Note: the PDK is modified. The flow below ran on IHP SG13G2 with a modified .lib file, in which the cells' delays, pin capacitances and power were randomly rescaled. The results are therefore not those of the original IHP SG13G2. The other PDK files (.lef, .gds, wire RC) are unchanged.

--- config.mk ---
export PLATFORM = ihp-sg13g2
export DESIGN_NAME = mem_arb8
export DESIGN_NICKNAME = d
export VERILOG_FILES = /design/src/rtl/mem_arb8.sv
export SDC_FILE = /design/constraint.sdc
export NUM_CORES = 1
export LEC_CHECK = 0
export BUFFER_PORTS_ARGS = -buffer_cell sg13g2_buf_2
export CAP_MARGIN = 25
export CORE_MARGIN = 18
export CORE_UTILIZATION = 25
export DETAILED_ROUTE_END_ITERATION = 10
export LIB_FILES = /design/modified/sg13g2_stdcell_typ_1p20V_25C.lib
export PLACE_DENSITY_LB_ADDON = 0.15
export SETUP_SLACK_MARGIN = 0.05
export SKIP_CTS_REPAIR_TIMING = 1
export SYNTH_ARGS = -nofsm -noshare
export SYNTH_HDL_FRONTEND = slang
export SYNTH_SLANG_ARGS = --single-unit
--- constraint.sdc ---
create_clock -name clk -period 1 [get_ports clk]
set_input_delay 0.2 -clock clk [delete_from_list [all_inputs] [get_ports clk]]
set_output_delay 0.2 -clock clk [all_outputs]
set_load 0.01 [all_outputs]
--- src/rtl/mem_arb8.sv ---
// mem_arb8: two-requester (CPU, DMA) arbiter onto one shared single-port memory.
// Latency: grant and memory drive are combinational; read return arrives 1 cycle after grant.
// Backpressure: CPU sees cpu_stall when not granted; DMA holds its request until dma_gnt.
//
// Ports:
//   clk, rst                       clock, synchronous active-low reset
//   cpu_req/we/addr/wdata          CPU request; cpu_stall, cpu_rdata, cpu_rvalid back
//   dma_req/we/addr/wdata          DMA request; dma_gnt, dma_rdata, dma_rvalid back
//   mem_addr/mem_wr/mem_we         shared memory command (mem_wr = write data)
//   mem_rd                         memory read data, valid one cycle after address
module mem_arb8 #(
  parameter int AW     = 24,
  parameter int DW     = 16,
  parameter int STARVE = 4
) (
  input  logic          clk,
  input  logic          rst,
  input  logic          cpu_req,
  input  logic          cpu_we,
  input  logic [AW-1:0] cpu_addr,
  input  logic [DW-1:0] cpu_wdata,
  output logic          cpu_stall,
  output logic [DW-1:0] cpu_rdata,
  output logic          cpu_rvalid,
  input  logic          dma_req,
  input  logic          dma_we,
  input  logic [AW-1:0] dma_addr,
  input  logic [DW-1:0] dma_wdata,
  output logic          dma_gnt,
  output logic [DW-1:0] dma_rdata,
  output logic          dma_rvalid,
  output logic [AW-1:0] mem_addr,
  output logic [DW-1:0] mem_wr,
  output logic          mem_we,
  input  logic [DW-1:0] mem_rd
);

  typedef enum logic [1:0] {OWN_IDLE, OWN_CPU, OWN_DMA} own_t;

  localparam logic [3:0] STARVE_LIM = 4'(STARVE);

  own_t       own_q, own_d;
  logic [3:0] starve_q, starve_d;
  logic       rd_vld_q, rd_vld_d;
  logic       gnt_cpu, gnt_dma;

  // Grants are forced low during reset so nothing reaches the memory port.
  // The starve count never exceeds STARVE_LIM, so the two grants are exclusive.
  always_comb begin
    gnt_cpu = rst & cpu_req & (~dma_req | (starve_q < STARVE_LIM));
    gnt_dma = rst & dma_req & (~cpu_req | (starve_q == STARVE_LIM));
  end

  // State register: owner of the previous cycle, read tag valid, starve count.
  always_ff @(posedge clk) begin
    if (!rst) begin
      own_q    <= OWN_IDLE;
      rd_vld_q <= 1'b0;
      starve_q <= 4'd0;
    end else begin
      own_q    <= own_d;
      rd_vld_q <= rd_vld_d;
      starve_q <= starve_d;
    end
  end

  // Next state. The read tag's owner is the registered owner, so only the
  // valid bit needs to be kept separately.
  always_comb begin
    own_d    = OWN_IDLE;
    rd_vld_d = 1'b0;
    starve_d = starve_q;
    if (gnt_cpu) begin
      own_d    = OWN_CPU;
      rd_vld_d = ~cpu_we;
    end else if (gnt_dma) begin
      own_d    = OWN_DMA;
      rd_vld_d = ~dma_we;
    end
    if (!dma_req || gnt_dma) begin
      starve_d = 4'd0;
    end else if (starve_q < STARVE_LIM) begin
      starve_d = starve_q + 4'd1;
    end
  end

  // Outputs: memory mux, handshakes, read return steering.
  always_comb begin
    mem_addr   = '0;
    mem_wr     = '0;
    mem_we     = 1'b0;
    cpu_rvalid = 1'b0;
    dma_rvalid = 1'b0;
    cpu_rdata  = '0;
    dma_rdata  = '0;
    if (gnt_cpu) begin
      mem_addr = cpu_addr;
      mem_wr   = cpu_wdata;
      mem_we   = cpu_we;
    end else if (gnt_dma) begin
      mem_addr = dma_addr;
      mem_wr   = dma_wdata;
      mem_we   = dma_we;
    end
    cpu_stall = rst & cpu_req & ~gnt_cpu;
    dma_gnt   = gnt_dma;
    if (rst && rd_vld_q) begin
      if (own_q == OWN_CPU) begin
        cpu_rvalid = 1'b1;
        cpu_rdata  = mem_rd;
      end else if (own_q == OWN_DMA) begin
        dma_rvalid = 1'b1;
        dma_rdata  = mem_rd;
      end
    end
  end

endmodule

--- ihp-sg13g2_excerpts/config.mk ---
# Some lines of ihp-sg13g2/config.mk
# The design's config.mk overrides what is set with ?=.
export DONT_USE_CELLS += \
sg13g2_lgcp_1 \
sg13g2_sighold \
sg13g2_slgcp_1 \
sg13g2_dfrbp_2
export MIN_ROUTING_LAYER    ?= Metal2
export MAX_ROUTING_LAYER    ?= Metal5
--- ihp-sg13g2_excerpts/tech.lef ---
# Some lines of ihp-sg13g2/lef/sg13g2_tech.lef
LAYER Metal1
  TYPE ROUTING ;
  DIRECTION HORIZONTAL ;
  PITCH 0.42 ;
  WIDTH 0.16 ;
END Metal1
LAYER Metal2
  TYPE ROUTING ;
  DIRECTION VERTICAL ;
  PITCH 0.48 ;
  WIDTH 0.20 ;
END Metal2
LAYER Metal3
  TYPE ROUTING ;
  DIRECTION HORIZONTAL ;
  PITCH 0.42 ;
  WIDTH 0.20 ;
END Metal3
LAYER Metal4
  TYPE ROUTING ;
  DIRECTION VERTICAL ;
  PITCH 0.48 ;
  WIDTH 0.20 ;
END Metal4
LAYER Metal5
  TYPE ROUTING ;
  DIRECTION HORIZONTAL ;
  PITCH 0.42 ;
  WIDTH 0.20 ;
END Metal5
# Some lines of ihp-sg13g2/lef/sg13g2_stdcell.lef
SITE CoreSite
  CLASS CORE ;
  SIZE 0.48 BY 3.78 ;
END CoreSite
--- ihp-sg13g2_excerpts/setRC.tcl ---
# Some lines of ihp-sg13g2/setRC.tcl
# Resistance in kohm and capacitance in pF, per um of wire. Final timing uses extracted values instead.
set_layer_rc -layer Metal2 -resistance 2.53519E-03 -capacitance 1.69121E-04
set_layer_rc -layer Metal3 -resistance 1.54329E-03 -capacitance 1.82832E-04
set_layer_rc -layer Metal4 -resistance 6.31424E-04 -capacitance 1.66454E-04
set_layer_rc -layer Metal5 -resistance 6.84051E-04 -capacitance 8.57431E-05
set_wire_rc -signal -resistance 2.07259E-03 -capacitance 1.73072E-04
set_wire_rc -clock -resistance 2.48603E-03 -capacitance 1.44812E-04
--- ihp-sg13g2_excerpts/modified/cells.lib ---
/* modified .lib: these are not the original PDK's values */
/* An excerpt, not the whole library; the values are the modified ones that the flow read. It holds,
   for a selection of cell families, the type with the most total area after synthesis of run 1.
   Some cells of the worst setup path after synthesis of run 1 are included. Some of that path's
   arcs have their delay table, with only the index points near the path's slews and loads. Further
   tables are examples, with their first few index points only. Other cells, attributes and tables
   are omitted. */
/* /design/modified/sg13g2_stdcell_typ_1p20V_25C.lib (modified) */
library (sg13g2_stdcell_typ_1p20V_25C) {
  delay_model : table_lookup;
  capacitive_load_unit (1,pf);
  leakage_power_unit : "1pW";
  time_unit : "1ns";
  voltage_unit : "1V";
  nom_voltage : 1.2;
  power_lut_template (POWER_7x7ds1) {
    variable_1 : input_transition_time;
    variable_2 : total_output_net_capacitance;
  }
  lu_table_template (TIMING_DELAY_7x7ds1) {
    variable_1 : input_net_transition;
    variable_2 : total_output_net_capacitance;
  }
  power_lut_template (passive_POWER_7x1ds1) {
    variable_1 : input_transition_time;
  }
  cell (sg13g2_a21oi_1) {
    area : 9.072;
    cell_leakage_power : 139.662;
    pin (Y) {
      direction : "output";
      function : "!((A1*A2)+B1)";
    }
    pin (A1) {
      direction : "input";
      capacitance : 0.00250155;
    }
    pin (A2) {
      direction : "input";
      capacitance : 0.00253108;
    }
    pin (B1) {
      direction : "input";
      capacitance : 0.00238898;
    }
  }
  cell (sg13g2_a21oi_2) {
    area : 14.5152;
    pin (Y) {
      direction : "output";
      function : "!((A1*A2)+B1)";
      timing () {
        related_pin : "A2";
        timing_sense : negative_unate;
        timing_type : combinational;
        cell_fall (TIMING_DELAY_7x7ds1) {
          index_1 ("0.0186, 0.0966, 0.174");
          index_2 ("0.001, 0.0468");
          values ( \
            "0.0281003, 0.0951682", \
            "0.0474033, 0.120965", \
            "0.0597793, 0.14323" \
          );
        }
      }
    }
    pin (A1) {
      direction : "input";
      capacitance : 0.00482482;
    }
    pin (A2) {
      direction : "input";
      capacitance : 0.00504663;
    }
    pin (B1) {
      direction : "input";
      capacitance : 0.00468129;
    }
  }
  cell (sg13g2_and2_1) {
    area : 9.072;
    cell_leakage_power : 163.756;
    pin (X) {
      direction : "output";
      function : "(A*B)";
      timing () {
        related_pin : "A";
        timing_sense : positive_unate;
        timing_type : combinational;
        cell_rise (TIMING_DELAY_7x7ds1) {
          index_1 ("0.0186, 0.0966");
          index_2 ("0.001, 0.0234");
          values ( \
            "0.0411044, 0.0837508", \
            "0.0610621, 0.104312" \
          );
        }
      }
    }
    pin (A) {
      direction : "input";
      capacitance : 0.00256799;
    }
    pin (B) {
      direction : "input";
      capacitance : 0.00256148;
    }
  }
  cell (sg13g2_buf_16) {
    area : 45.36;
    cell_leakage_power : 1177.58;
    pin (X) {
      direction : "output";
      function : "A";
      timing () {
        related_pin : "A";
        timing_sense : positive_unate;
        timing_type : combinational;
        cell_fall (TIMING_DELAY_7x7ds1) {
          index_1 ("0.0186, 0.0966");
          index_2 ("0.001, 0.3744");
          values ( \
            "0.0454485, 0.0932832", \
            "0.072113, 0.120879" \
          );
        }
      }
    }
    pin (A) {
      direction : "input";
      capacitance : 0.0161974;
    }
  }
  cell (sg13g2_dfrbpq_1) {
    area : 48.9888;
    cell_leakage_power : 433.939;
    pin (Q) {
      direction : "output";
      function : "IQ";
      timing () {
        related_pin : "CLK";
        timing_sense : non_unate;
        timing_type : rising_edge;
        cell_rise (TIMING_DELAY_7x7ds1) {
          index_1 ("0.0186, 0.0966, 0.174");
          index_2 ("0.001, 0.0234");
          values ( \
            "0.139118, 0.197185", \
            "0.172556, 0.231135", \
            "0.195401, 0.253873" \
          );
        }
      }
    }
    pin (CLK) {
      direction : "input";
      capacitance : 0.00232653;
      internal_power () {
        rise_power (passive_POWER_7x1ds1) {
          index_1 ("0.0186, 0.0966");
          values ( \
            "0.0110468, 0.0106605" \
          );
        }
      }
    }
    pin (D) {
      direction : "input";
      capacitance : 0.00119248;
    }
    pin (RESET_B) {
      direction : "input";
      capacitance : 0.00427279;
    }
    ff (IQ,IQN) {
      clear : "RESET_B'";
      clocked_on : "CLK";
      next_state : "D";
    }
  }
  cell (sg13g2_inv_1) {
    area : 5.4432;
    cell_leakage_power : 61.7431;
    pin (Y) {
      direction : "output";
      function : "!(A)";
      timing () {
        related_pin : "A";
        timing_sense : negative_unate;
        timing_type : combinational;
        cell_rise (TIMING_DELAY_7x7ds1) {
          index_1 ("0.0186, 0.0966, 0.174");
          index_2 ("0.001, 0.0234");
          values ( \
            "0.0156292, 0.0645216", \
            "0.0302734, 0.096808", \
            "0.0375891, 0.122383" \
          );
        }
      }
    }
    pin (A) {
      direction : "input";
      capacitance : 0.00361299;
    }
  }
  cell (sg13g2_nand2_1) {
    area : 7.2576;
    cell_leakage_power : 78.8082;
    pin (Y) {
      direction : "output";
      function : "!(A*B)";
      internal_power () {
        related_pin : "B";
        rise_power (POWER_7x7ds1) {
          index_1 ("0.0186, 0.0966, 0.174");
          index_2 ("0.001, 0.0234");
          values ( \
            "0.00203324, 0.00218702", \
            "0.00187423, 0.00204513", \
            "0.00199549, 0.00198085" \
          );
        }
      }
    }
    pin (A) {
      direction : "input";
      capacitance : 0.00346312;
    }
    pin (B) {
      direction : "input";
      capacitance : 0.00357374;
    }
  }
  cell (sg13g2_nand2b_2) {
    area : 14.5152;
    pin (Y) {
      direction : "output";
      function : "!(!A_N*B)";
      timing () {
        related_pin : "A_N";
        timing_sense : positive_unate;
        timing_type : combinational;
        cell_fall (TIMING_DELAY_7x7ds1) {
          index_1 ("0.0186, 0.0966");
          index_2 ("0.001, 0.0468, 0.078");
          values ( \
            "0.0791608, 0.176939, 0.239676", \
            "0.115044, 0.213033, 0.275851" \
          );
        }
      }
    }
    pin (A_N) {
      direction : "input";
      capacitance : 0.00263962;
    }
    pin (B) {
      direction : "input";
      capacitance : 0.00673879;
    }
  }
  cell (sg13g2_nor2b_2) {
    area : 12.7008;
    pin (Y) {
      direction : "output";
      function : "!(A+!B_N)";
      timing () {
        related_pin : "B_N";
        timing_sense : positive_unate;
        timing_type : combinational;
        cell_rise (TIMING_DELAY_7x7ds1) {
          index_1 ("0.0186, 0.0966");
          index_2 ("0.001, 0.0468, 0.078");
          values ( \
            "0.0707016, 0.192584, 0.273402", \
            "0.104926, 0.226914, 0.307989" \
          );
        }
      }
    }
    pin (A) {
      direction : "input";
      capacitance : 0.00561493;
    }
    pin (B_N) {
      direction : "input";
      capacitance : 0.00265367;
    }
  }
  cell (sg13g2_nor3_2) {
    area : 16.3296;
    cell_leakage_power : 215.424;
    pin (Y) {
      direction : "output";
      function : "!(A+B+C)";
    }
    pin (A) {
      direction : "input";
      capacitance : 0.00570209;
    }
    pin (B) {
      direction : "input";
      capacitance : 0.00569428;
    }
    pin (C) {
      direction : "input";
      capacitance : 0.00551613;
    }
  }
  cell (sg13g2_o21ai_1) {
    area : 9.072;
    cell_leakage_power : 115.242;
    pin (Y) {
      direction : "output";
      function : "!((A1+A2)*B1)";
      timing () {
        related_pin : "A2";
        timing_sense : negative_unate;
        timing_type : combinational;
        cell_rise (TIMING_DELAY_7x7ds1) {
          index_1 ("0.0186, 0.0966");
          index_2 ("0.001, 0.0234");
          values ( \
            "0.0368448, 0.136309", \
            "0.0553754, 0.158755" \
          );
        }
      }
      internal_power () {
        related_pin : "B1";
        rise_power (POWER_7x7ds1) {
          index_1 ("0.0186, 0.0966");
          index_2 ("0.001, 0.0234, 0.039");
          values ( \
            "0.00243386, 0.00317192, 0.00316097", \
            "0.00221345, 0.00283272, 0.00288872" \
          );
        }
      }
    }
    pin (A1) {
      direction : "input";
      capacitance : 0.00286582;
    }
    pin (A2) {
      direction : "input";
      capacitance : 0.00283951;
    }
    pin (B1) {
      direction : "input";
      capacitance : 0.00272819;
    }
  }
  cell (sg13g2_or2_2) {
    area : 10.8864;
    cell_leakage_power : 174.844;
    pin (X) {
      direction : "output";
      function : "(A+B)";
      timing () {
        related_pin : "A";
        timing_sense : positive_unate;
        timing_type : combinational;
        cell_rise (TIMING_DELAY_7x7ds1) {
          index_1 ("0.0186, 0.0966, 0.174");
          index_2 ("0.001, 0.0468, 0.078");
          values ( \
            "0.0652459, 0.135423, 0.178204", \
            "0.10596, 0.17689, 0.219654", \
            "0.133772, 0.206803, 0.249496" \
          );
        }
      }
    }
    pin (A) {
      direction : "input";
      capacitance : 0.00299643;
    }
    pin (B) {
      direction : "input";
      capacitance : 0.00278603;
    }
  }
  cell (sg13g2_tiehi) {
    area : 7.2576;
    cell_leakage_power : 40.6463;
    pin (L_HI) {
      direction : "output";
      function : "1";
    }
  }
  cell (sg13g2_xor2_1) {
    area : 14.5152;
    cell_leakage_power : 177.424;
    pin (X) {
      direction : "output";
      function : "(A^B)";
      timing () {
        related_pin : "A";
        timing_sense : non_unate;
        timing_type : combinational;
        cell_rise (TIMING_DELAY_7x7ds1) {
          index_1 ("0.0186, 0.0966, 0.174");
          index_2 ("0.001, 0.0234");
          values ( \
            "0.0516791, 0.167787", \
            "0.0768588, 0.196915", \
            "0.092268, 0.221434" \
          );
        }
      }
    }
    pin (A) {
      direction : "input";
      capacitance : 0.00557291;
    }
    pin (B) {
      direction : "input";
      capacitance : 0.00498154;
    }
  }
}
(results with the modified .lib)
# The excerpt's cells in the synthesized netlist of run 1
# synth_cell_usage
cell_type	count	area_um2
o21ai_1	42	381.0
dfrbpq_1	7	342.9
nand2_1	43	312.1
and2_1	33	299.4
inv_1	46	250.4
buf_16	4	181.4
nor3_2	2	32.7
xor2_1	2	29.0
a21oi_1	2	18.1
a21oi_2	1	14.5
nand2b_2	1	14.5
nor2b_2	1	12.7
or2_2	1	10.9
tiehi	1	7.3
other types (7)	18	252.2
total	204	2159.1

# Worst setup path after synthesis of run 1, arc by arc
# No wires, ideal clock.
# synth_path_start
path_kind	reg2out
launch_clock_arrival_ns	0.0000
# synth_path_arcs
cell_type	arc	edge_in_out	input_transition_ns	load_cap_pF	arc_delay_ns	t_out_ns
dfrbpq_1	CLK to Q	rise to rise	0.0000	0.0108	0.1566	0.1566
nor2b_2	B_N to Y	rise to rise	0.0489	0.0051	0.0950	0.2516
a21oi_2	A2 to Y	rise to fall	0.0396	0.0060	0.0408	0.2924
nand2b_2	A_N to Y	fall to fall	0.0301	0.0080	0.0994	0.3919
buf_8	A to X	fall to fall	0.0391	0.0744	0.0711	0.4630
buf_16	A to X	fall to fall	0.0313	0.0285	0.0533	0.5163
o21ai_1	A2 to Y	fall to rise	0.0157	0.0100	0.0760	0.5924
# synth_path_end
arrival_time_ns	0.5924
required_ns	0.8000
slack_ns	0.2076

(results with the modified .lib)
==> results summary, run 1 <==
The run finished with clean final reports. After detailed routing, no signal wire sits above Metal4. STA classifies the critical path startpoint as a register. After synthesis, the most frequently instantiated cells are sg13g2_inv_1 (46), sg13g2_nand2_1 (43), sg13g2_o21ai_1 (42).

The count of clock tree sinks came out at 7. STA puts the critical path data arrival time at 0.80 ns. Routability-driven placement finished with a final weighted congestion of 0.596. The power density over cell area is 263 mW/mm^2. The tightest min-delay check is of the in -> reg type. The number of standard-cell rows in the floorplan came out at 24. The number of distinct library cells after synthesis is 21. Summing every instance area after synthesis gives 0.00216 sq mm. The area of all placed cells without fillers came out at 0.00390 sq mm. The post-route Metal2 wirelength is 4910 um. The remaining routing DRC violations came out at 0. Across the placement rows, the number of tap cells is 0. The switching power summed over all nets came out at 238 uW. The detailed-routing iteration count for the pre-antenna-repair pass came out at 4. The most instantiated library cell after synthesis is sg13g2_inv_1.

The number of primary I/O pins is 179. The relative max-transition margin came out at 0.956. The portion of total power attributed to the clock network came out at 0.200. The first routing iteration left 85 violations. The synthesized instance count is 204. The die outline area came out at 0.0166 sq mm. For this run, the leading register cell type out of synthesis is sg13g2_dfrbpq_1.

The highest achievable clock rate came out at 1.00 GHz. The minimum setup slack among reg-to-reg paths is 0.31 ns. The number of levels the H-tree was split into came out at 1. The via count of the first global-routing pass came out at 1,862. The smallest clock period supported by the final layout is computed as 0.999 ns. The count of input and output buffers came out at 178. Cell internal power was estimated by the tool at 787 uW. The number of max-fanout violations in the final report came out at 0. The post-placement setup slack is 0.0383 ns. In this run the critical register-to-register path is launched from starve_q[3]. The share of total power dissipated in combinational logic is 0.418. By area the synthesized netlist is led by sg13g2_o21ai_1 (18%), sg13g2_dfrbpq_1 (16%), sg13g2_nand2_1 (14%), sg13g2_and2_1 (14%), sg13g2_inv_1 (12%). The clock passes through at most 2 buffers. The die extent in y came out at 129 um.

Across every metal layer, demand over resource in global routing totals 0.0682. For hold timing, the worst endpoint is rd_vld_q. Clock latency on the worst-skew pair, taken at its later pin, is 0.11 ns.

The measured slew at the worst slew-check pin is 0.110 ns. In the finished design, the share of the clock period the worst path needs comes to 0.999. STA classifies the critical path endpoint as an output port. The worst hold path begins at dma_we. IR analysis of the VDD net gives a maximum drop of 2610 uV. Setup repair after global routing could not meet its margin everywhere. CTS placed an instance of sg13g2_buf_4 at the clock tree root. The number of setup violations in the final report came out at 0. The analysis attributes to cell leakage a power of 226 nW. The placed wire-length estimate after detailed placement is 7880 um. The pin count of the biggest net entering global routing came out at 9. The critical path class is reg -> out. After layout, the worst setup slack is 0.00121 ns. The core box area is 0.00840 sq mm. The first global-routing pass estimated 12,300 um of wire.

After detailed routing, the number of vias per cell comes to 4.43. The TritonCTS buffer count came out at 3. Of the synthesized area, sequential elements account for 0.159. The routed design uses 3790 um of Metal3 wire. The placed standard-cell area is 0.00367 sq mm. In this run the critical register-to-register path is captured at rd_vld_q. The worst hold path depth is 2. Averaged over all synthesized cells, the footprint is 10.6 sq um. After filler insertion, the fill cell instance count of the layout stands at 576.

The share of post-route cells with drive strength above 1 is 0.518. For this configuration, the core starts out at a cell density of 0.257. The share of total power dissipated in sequential elements is 0.382. At the worst endpoint, the required time is 0.80 ns.

Dividing the detail-routed wire length by the instance count gives 21.5 um. Summed over all layers, the routed wires come to 8770 um. Summed over all instances, the cell type with the most area after synthesis is sg13g2_o21ai_1.

The net count reported at finish is 510. The max-slew violation count came out at 0. The number of warnings issued by yosys came out at 1. The number of failing hold endpoints at the final stage was 0. TritonCTS built the clock tree. The global route total overflow is 0.

The count of nets left with antenna violations once routing finished came out at 0. The depth of the worst register-to-register path came out at 7. In this run the worst path has a maximum fanout of 8. The area added between synthesis and finish is 80.8%. The flip-flop and latch count after synthesis is 7. The number of vias in the routed layout came out at 1,803.

The clock slew at the register clock pins of the worst setup and hold paths came out at 0.02 ns. The maximum clock skew at final layout is 0.000774 ns. The share of the synthesized area in the top cell type is 0.176. Measured along the x axis, the die boundary spans 129 um. The initial antenna violation count is 0.

The share of total power consumed by net switching is 0.232. Across the run, the number of max-cap violations was 0. The antenna diode count is 0. The total length of routed Metal4 wires came out at 64 um.
## through the flow
step	power, mW	hold slack, ns	util	setup TNS (ns)	instances
6_report	1.03	0.193	0.464	0	407
5_1_grt	1.08	0.194	0.464	-2.10	407
4_1_cts	1.00	0.194	0.443	-2.25	402
3_5_place_dp	0.794	0.254	0.437	0	398
3_3_place_gp	0.789	0.247	0.437	0	398
2_1_floorplan	0.577	0.226	-	0	210
## metal layers
metal,vias up,GRT usage
Metal4,0,0
Metal2,772,0.170
Metal5,-,0
Metal3,18,0.109
Metal1,1013,-
## critical path, cell delays in order (launching register included)
cell and delay, ns:
sg13g2_dfrbpq_2 0.17, sg13g2_or2_2 0.14, sg13g2_a21oi_2 0.08, sg13g2_buf_8 0.08, sg13g2_buf_4 0.07, sg13g2_nand2_1 0.05
sg13g2_o21ai_1 0.03, sg13g2_buf_2 0.07
## power groups by stage
stage          combinational, mW  clock (mW)  sequential [mW]
6_report                   0.428       0.205            0.392
5_1_grt                    0.467       0.222            0.392
4_1_cts                    0.401       0.211            0.392
3_5_place_dp               0.399           0            0.394
3_3_place_gp               0.395           0            0.394
2_1_floorplan              0.184           0            0.394
## state kept, by name, summed over array words and instances, names as in the netlist
name	cells
own_q	2
rd_vld_q	1
starve_q	4
## cell type report
type,instances,area [sq um],share of cell area
clock buffers,4,52.6,0.0135
flip-flops and latches,7,345,0.0883
inverters,46,250,0.0642
multi-input cells,138,1240,0.317
repair buffers,205,1970,0.504
tie cells,7,50.8,0.0130
## worst max-delay path by stage
stage	endpoint	start	slack, ns	depth (start not counted)
after floorplan	mem_addr[15]	starve_q[2]	0.21	6
after global placement	mem_addr[3]	starve_q[2]	0.06	7
after detailed placement	mem_addr[1]	starve_q[2]	0.04	7
after CTS	mem_addr[1]	starve_q[2]	-0.09	7
after global routing	mem_wr[3]	starve_q[3]	-0.07	8
final	mem_addr[1]	starve_q[2]	0.001	7
## layout by cell type, fill, tap and decap left out, types with 2 or more instances in the layout
cell type	instances
sg13g2_buf_1	11
sg13g2_nand2b_1	2
sg13g2_tiehi	7
sg13g2_and2_1	33
sg13g2_nand2_1	40
sg13g2_nor3_2	2
sg13g2_nor2_1	3
sg13g2_and3_1	2
sg13g2_inv_1	46
sg13g2_buf_4	9
sg13g2_nand2_2	4
sg13g2_a21oi_2	2
sg13g2_dfrbpq_1	6
sg13g2_o21ai_1	42
sg13g2_buf_2	184
sg13g2_buf_8	4
sg13g2_xor2_1	2
## logic make-up (layout without fill, tap and decap cells)
| kind of cell | after synthesis | count (layout) | share of synthesized area |
|---|---|---|---|
| XOR/XNOR | 2 | 2 | 0.0134 |
| flip-flops | 7 | 7 | 0.159 |
| other | 1 | 7 | 0.00336 |
| AO/OA/AOI/OAI | 45 | 45 | 0.192 |
| buffers and inverters | 58 | 255 | 0.274 |
| AND/OR/NAND/NOR | 91 | 91 | 0.359 |
Power figures use the tool's default switching activity.
==> run 2: changes to the inputs <==
--- a/config.mk
+++ b/config.mk
@@ -7,8 +7,10 @@
 export LEC_CHECK = 0
 export BUFFER_PORTS_ARGS = -buffer_cell sg13g2_buf_2
 export CAP_MARGIN = 25
+export CELL_PAD_IN_SITES_DETAIL_PLACEMENT = 0
+export CELL_PAD_IN_SITES_GLOBAL_PLACEMENT = 1
 export CORE_MARGIN = 18
-export CORE_UTILIZATION = 25
+export CORE_UTILIZATION = 21
 export DETAILED_ROUTE_END_ITERATION = 10
 export LIB_FILES = /design/modified/sg13g2_stdcell_typ_1p20V_25C.lib
 export PLACE_DENSITY_LB_ADDON = 0.15
(results with the modified .lib)
==> run 2 against run 1 <==
Effect of this change:
- power is 5.3% higher
- clock power about the same
- setup slack better by 0.0057 ns
- highest routed layer unchanged
==> results summary, run 2 (synthesized netlist as in run 1, its figures left out) <==
The flow ran to the end, and the final reports show no timing, DRC or antenna violations. The share of total power in sequential cells came out at 0.363 (-0.019). The area occupied by registers is 347 sq um (+0.53%). The core box area was 0.00991 sq mm (+18%). The total length of routed Metal4 wires was 5 um (-92%). The via density per instance came to 4.19 (-5.4%). Setup repair after global routing could not meet its margin everywhere. STA classifies the critical path startpoint as a register. The share of the cycle needed by the critical path after routing is 0.993 (-0.00566). The first-pass GRT wire length is 12,600 um (+2.1%). The switching power summed over all nets is 261 uW (+9.5%).

The placed standard-cell area is 0.00373 sq mm (+1.4%). The number of primary I/O pins is 179 (unchanged). The largest individual stage delay along the critical path comes from the cell sg13g2_dfrbpq_2. The number of max-fanout violations in the final report is 0 (unchanged). The detailed-routing iteration count for the pre-antenna-repair pass was 4 (unchanged). The flip-flop count of the largest register after layout is 4 (unchanged). The number of vias in the routed layout is 1,693 (-6.1%).

The required time at the worst-slack endpoint is 0.80 ns (about the same). The violation count after the first detailed-routing iteration came out at 52 (-39%). The count of buffering cells on the critical path with inverters included came out at 3 (unchanged). The total wirelength of the detailed-routed design came out at 8800 um (+0.37%). The overall routing resource usage came out at 0.0594 (-0.00873). The number of tap cells inserted is 0 (unchanged). The pin count of the biggest net entering global routing came to 9 (unchanged). TritonCTS built the clock tree. The via count of the first global-routing pass is 1,789 (-3.9%). The leakage power summed over all cells is 287 nW (+27%). The most prevalent standard cell on the critical path is sg13g2_buf_8. The maximum clock skew at final layout is 0.000877 ns (+0.000103 ns). The classification of the worst-slack hold path is in -> reg. The portion of total power attributed to the clock network is 0.192 (-0.008). The top cell types in the final layout, fill and taps aside, are sg13g2_buf_2 (183), sg13g2_inv_1 (46), sg13g2_o21ai_1 (42), sg13g2_nand2_2 (36), sg13g2_and2_1 (33).

The antenna violation net count after detailed routing came to 0 (unchanged). The filler cell count came out at 669 (+16%). The effective utilization at floorplan came out at 0.218 (-0.0390).

The buffer levels on the longest clock path is 2 (unchanged). Counting flops per register, the top entry is starve_q. The max-slew violation count came out at 0 (unchanged). The net count reported at finish was 507 (-0.59%). Traced cell by cell, the critical path runs through or2_2, a21oi_2, buf_8, buf_8, nand2_1, o21ai_1, buf_2. The number of levels the H-tree was split into is 1 (unchanged). The remaining routing DRC violations is 0 (unchanged). The antenna diode count is 0 (unchanged). CTS placed an instance of sg13g2_buf_4 at the clock tree root.

The highest achievable clock rate is 1.01 GHz (+0.57%). The wire length on Metal3 came to 3740 um (-1.2%). The biggest fanout along the worst timing path is 6 (-2). The relative max-transition margin came out at 0.962 (+0.00592). The delay contributed by the slowest stage of the critical path was 0.17 ns (about the same). The internal cell power was 819 uW (+4.0%). The routed length per placed instance came out at 21.8 um (+1.1%). The count of clock tree sinks came to 7 (unchanged). The global placer's final weighted congestion was 0.587 (-1.4%). The count of placed standard cells including taps came to 398 (unchanged). The area of all placed cells without fillers is 0.00414 sq mm (+6.0%).

The topmost layer with routed signal wires is Metal4. The number of failing hold endpoints at the final stage is 0 (unchanged). The library cell used most frequently in the layout, excluding fill and tap cells, is sg13g2_buf_2.

The count of placed standard cells in the final layout, fillers left out came out at 404 (-0.74%). The max-capacitance violation count is 0 (unchanged). The cell family contributing the most delay on the critical path is buffers and inverters. The floorplan die width was 137 um (+6.6%). STA classifies the critical path endpoint as an output port. The worst vdd rail ir drop came out at 2080 uV (-20%).

The combinational group share of total power is 0.444 (+0.026). The die extent in y came out at 137 um (+6.6%). The placed wire-length estimate after detailed placement is 7980 um (+1.2%). In the final layout, the registers with the most flip-flops are starve_q (4), own_q (2), rd_vld_q (1).

The area added between synthesis and finish came out at 91.5%. The critical path class is reg -> out. The post-placement setup slack came out at 0.0579 ns (+0.0196 ns). The clock latency reported for the late side of the worst-skew pair is 0.11 ns (about the same). The measured slew at the worst slew-check pin came to 0.0955 ns (-0.0149 ns). The signal arrival time at the worst endpoint was 0.79 ns (about the same). The TritonCTS buffer count came to 3 (unchanged). The share of post-route cells with drive strength above 1 is 0.606 (+0.0880). The time the worst path needs with I/O delays and setup is 0.993 ns (-0.00566 ns).

The initial antenna violation count is 0 (unchanged). The share of total power consumed by net switching was 0.241 (+0.00925). The clock slew at the register clock pins of the worst setup and hold paths is 0.02 ns (about the same). The count of input and output buffers is 178 (unchanged). The number of setup violations in the final report was 0 (unchanged). The post-route Metal2 wirelength is 5050 um (+2.7%). The die outline area came out at 0.0189 sq mm (+14%).

The global route total overflow is 0 (unchanged). The power density over cell area came out at 261 mW/mm^2 (-0.59%). The multi-input gate area in the final layout came out at 0.00135 sq mm (+9.4%). The post-layout worst setup margin came out at 0.00688 ns (+0.00566 ns).

The number of standard-cell rows in the floorplan is 26 (+8.3%).
==> run 2: layout make-up <==
type,count,share of cell area
timing repair buffer,202,0.503
multi-input combinational,138,0.327
sequential,7,0.0838
inverter,46,0.0606
clock buffer,4,0.0127
tie,7,0.0123
==> run 2: power groups by stage <==
stage	Sequential, mW	Combinational (mW)	Clock (mW)
after global placement	0.394	0.412	0
final	0.392	0.480	0.208
after global routing	0.393	0.519	0.223
after CTS	0.392	0.415	0.213
after detailed placement	0.394	0.413	0
after floorplan	0.394	0.184	0
==> run 2: worst paths after layout <==
path | start | endpoint | slack [ns] | cells after the start
setup / recovery | starve_q[3] | mem_wr[7] | 0.007 | 7
hold / removal | dma_we | rd_vld_q | 0.20 | 2
setup reg to reg | starve_q[3] | rd_vld_q | 0.27 | 6
hold reg to reg | starve_q[2] | starve_q[2] | 0.25 | 2
==> run 2: metal layers <==
metal   up-vias  global-route usage
Metal1     1004                   -
Metal4        0                   0
Metal5        -                   0
Metal3        4              0.0953
Metal2      685               0.149
==> run 2: per-stage QoR <==
step,hold WS [ns],power [mW],setup TNS (ns),util
global placement,0.240,0.806,0,0.376
global route,0.205,1.13,-1.43,0.417
floorplan,0.226,0.577,0,-
detailed placement,0.252,0.808,0,0.376
finish,0.205,1.08,0,0.417
CTS,0.203,1.02,-2.20,0.382
==> run 3: changes to the inputs <==
--- a/config.mk
+++ b/config.mk
@@ -5,12 +5,13 @@
 export SDC_FILE = /design/constraint.sdc
 export NUM_CORES = 1
 export LEC_CHECK = 0
+export ABC_AREA = 1
 export BUFFER_PORTS_ARGS = -buffer_cell sg13g2_buf_2
 export CAP_MARGIN = 25
 export CELL_PAD_IN_SITES_DETAIL_PLACEMENT = 0
 export CELL_PAD_IN_SITES_GLOBAL_PLACEMENT = 1
 export CORE_MARGIN = 18
-export CORE_UTILIZATION = 21
+export CORE_UTILIZATION = 19
 export DETAILED_ROUTE_END_ITERATION = 10
 export LIB_FILES = /design/modified/sg13g2_stdcell_typ_1p20V_25C.lib
 export PLACE_DENSITY_LB_ADDON = 0.15
==> constraint.sdc (replaced) <==
create_clock -name clk -period 0.9 [get_ports clk]
set_input_delay 0.18 -clock clk [delete_from_list [all_inputs] [get_ports clk]]
set_output_delay 0.18 -clock clk [all_outputs]
set_load 0.01 [all_outputs]
(results with the modified .lib)
==> run 3 against run 2 <==
Effect of this change:
- critical path type unchanged
- highest routed layer unchanged
- clock power grew 12%
- register-to-register slack gained 0.03 ns
- core utilization shrank 6.4 points
- critical path depth grew 1
- via count grew 6.3%
- combinational power is essentially flat
- the flow now finishes with violations (setup timing)
- synthesized cell count grew 11%
==> results summary, run 3 <==
The floorplan die width came to 144 um (+4.7%). The share of post-route cells with drive strength above 1 is 0.530 (-0.0761). The routed design could run at a clock period as short as 0.905 ns. The worst hold path begins at dma_we. The number of levels the H-tree was split into came out at 1 (unchanged).

The count of placed standard cells in the final layout, fillers left out is 428 (+5.9%). The share of the cycle needed by the critical path after routing is 1.01. In the synthesized netlist the dominant register cell turns out to be sg13g2_dfrbpq_1. Timing would allow up to 1.10 GHz. The first-pass GRT wire length came out at 12,500 um (-0.52%). The number of vias in the routed layout is 1,799 (+6.3%). STA classifies the critical path endpoint as an output port. The placed wire-length estimate after detailed placement came out at 8100 um (+1.6%).

The mean instance size in the synthesized netlist is 9.78 sq um (-7.6%). The post-layout worst setup margin came out at -0.00516 ns (-0.0120 ns). The routed length per placed instance came out at 21.3 um (-2.0%).

The classification of the worst-slack hold path is in -> reg. The area occupied by registers is 347 sq um (unchanged). The initial antenna violation count was 0 (unchanged).

The via count of the first global-routing pass is 1,864 (+4.2%). The number of distinct library cells after synthesis came out at 18 (-14%). TritonCTS built the clock tree.

The multi-input gate area in the final layout is 0.00120 sq mm (-11%). The placed standard-cell area came out at 0.00375 sq mm (+0.63%). In the layout the commonest cells are sg13g2_buf_2 (185), sg13g2_inv_1 (64), sg13g2_o21ai_1 (44), sg13g2_nand2_1 (42), sg13g2_nor2_2 (20). The antenna diode count is 0 (unchanged).

The share of the yosys chip area belonging to registers is 0.155 (-0.00365). The maximum clock skew at final layout came out at 0.000762 ns (-0.000115 ns). The antenna violation net count after detailed routing came to 0 (unchanged). Traced cell by cell, the critical path runs through inv_4, nor2_2, and2_1, o21ai_1, buf_8, buf_8, o21ai_1, buf_2.

The global route total overflow came to 0 (unchanged). The run finished, with violations left. The area growth from synthesis to layout is 81.9%. The core box area was 0.0114 sq mm (+15%).

Setup repair after global routing could not meet its margin everywhere. The flip-flop count of the largest register after layout was 4 (unchanged). The library cell used most frequently in the layout, excluding fill and tap cells, is sg13g2_buf_2. The number of tap cells inserted is 0 (unchanged). The tree is rooted in a sg13g2_buf_4.

sg13g2_inv_1 is the most common cell in the netlist. The relative max-transition margin is 0.956 (-0.00632). The filler cell count was 830 (+24%). The worst vdd rail ir drop is 3000 uV (+44%). The count of clock tree sinks came out at 7 (unchanged). The count of input and output buffers is 178 (unchanged). The die outline area came out at 0.0207 sq mm (+9.6%). The checks that failed: setup timing. The number of failing hold endpoints at the final stage came out at 0 (unchanged). The global placer's final weighted congestion was 0.572 (-2.6%). The synthesized instance count is 226 (+11%).

The power density over cell area was 286 mW/mm^2 (+9.5%). The overall routing resource usage came out at 0.0544 (-0.00503). The number of standard-cell rows in the floorplan came out at 28 (+7.7%).

By area the synthesized netlist is led by sg13g2_o21ai_1 (18%), sg13g2_inv_1 (16%), sg13g2_dfrbpq_1 (16%), sg13g2_nand2_1 (14%), sg13g2_nor2_1 (11%). The net count reported at finish is 531 (+4.7%). The critical path starts at starve_q[2].

The via density per instance came out at 4.20 (+0.30%). The number of setup violations in the final report came out at 13 (+13). The detailed-routing iteration count for the pre-antenna-repair pass came to 4 (unchanged). The post-synthesis instance area is 0.00221 sq mm (+2.4%).

The effective utilization at floorplan came out at 0.194 (-0.0238). The number of max-fanout violations in the final report came out at 0 (unchanged). The share of the synthesized area in the top cell type came out at 0.181 (+0.00415). The delay contributed by the slowest stage of the critical path came out at 0.18 ns (about the same). The count of placed standard cells including taps is 418 (+5.0%).

The area of all placed cells without fillers came to 0.00402 sq mm (-2.8%). The leakage power summed over all cells came out at 347 nW (+21%). The largest individual stage delay along the critical path comes from the cell sg13g2_dfrbpq_2. The largest registers in the layout are starve_q (4), own_q (2), rd_vld_q (1). The category of the worst setup path launch point is a register. The post-placement setup slack is 0.0351 ns (-0.0228 ns).

The TritonCTS buffer count is 3 (unchanged). The pin count of the biggest net entering global routing is 9 (unchanged). Ranked by flip-flop count, first place goes to starve_q.

The final worst hold slack is 0.173 ns (-0.0313 ns). The critical path class is reg -> out. The total wirelength of the detailed-routed design was 9130 um (+3.8%).

The largest total area in the synthesized netlist belongs to sg13g2_o21ai_1. The violation count after the first detailed-routing iteration is 80 (+54%). The flip-flop and latch count after synthesis is 7 (unchanged). The measured slew at the worst slew-check pin is 0.111 ns (+0.0158 ns). The biggest fanout along the worst timing path came to 8 (+2).

The max-slew violation count came out at 0 (unchanged). The number of primary I/O pins was 179 (unchanged). Counting instances in the post-synthesis netlist gives the leading cell types as sg13g2_inv_1 (64), sg13g2_o21ai_1 (44), sg13g2_nand2_1 (42). The clock latency reported for the late side of the worst-skew pair is 0.11 ns (about the same). The remaining routing DRC violations is 0 (unchanged). The clock slew at the register clock pins of the worst setup and hold paths came out at 0.02 ns (about the same). The die extent in y is 144 um (+4.7%). The number of warnings issued by yosys came out at 1 (unchanged). The required time at the worst-slack endpoint is 0.72 ns (-0.08 ns).

The signal arrival time at the worst endpoint is 0.73 ns (-0.06 ns). The buffer levels on the longest clock path is 2 (unchanged). The startpoint identified for the worst register-to-register timing path is starve_q[1]. The final-layout setup total negative slack came to -0.0393 ns (-0.0393 ns). The max-capacitance violation count is 0 (unchanged).
## run 3: critical path, delay by kind of cell (launching register included)
family	cells	cell delay, ns
AO/OA/AOI/OAI	2	0.12
flip-flops	1	0.18
buffers and inverters	4	0.22
AND/OR/NAND/NOR	2	0.09
## run 3: kinds of logic after synthesis
kind of cell	share of synthesized area
AND/OR/NAND/NOR	0.312
buffers and inverters	0.330
AO/OA/AOI/OAI	0.193
flip-flops	0.155
other	0.00328
XOR/XNOR	0.00657
## run 3: cell type report
cell class,instances,share of cell area
inverter,65,0.0894
sequential,7,0.0862
clock buffer,4,0.0131
timing repair buffer,206,0.500
multi-input combinational,139,0.298
tie,7,0.0126
## run 3: stage by stage
step | utilization | power [mW]
after floorplan | - | 0.647
after global placement | 0.330 | 0.899
after detailed placement | 0.330 | 0.901
after CTS | 0.334 | 1.14
after global routing | 0.353 | 1.22
final | 0.353 | 1.15
## run 3: path summary, 6_finish.rpt
path | end | slack [ns] | cells past startpoint
worst min register to register | starve_q[2] | 0.26 | 2
worst max register to register | own_q[1] | 0.30 | 6
worst min-delay path | rd_vld_q | 0.17 | 2
worst max-delay path | mem_addr[23] | -0.005 | 8
## run 3: where the power goes
group / internal (mW) / switching, mW
sequential: 0.432 / 0.00245
clock: 0.159 / 0.0742
combinational: 0.282 / 0.200
total: 0.873 / 0.276
## run 3: metal layers
layer | vias up | part of all wire | track usage | wire length [um]
Metal1 | 1054 | - | - | -
Metal2 | 735 | 0.53 | 0.128 | 4870
Metal3 | 10 | 0.46 | 0.0933 | 4190
Metal4 | 0 | 0.0067 | 0 | 61
Metal5 | - | 0 | 0 | 0
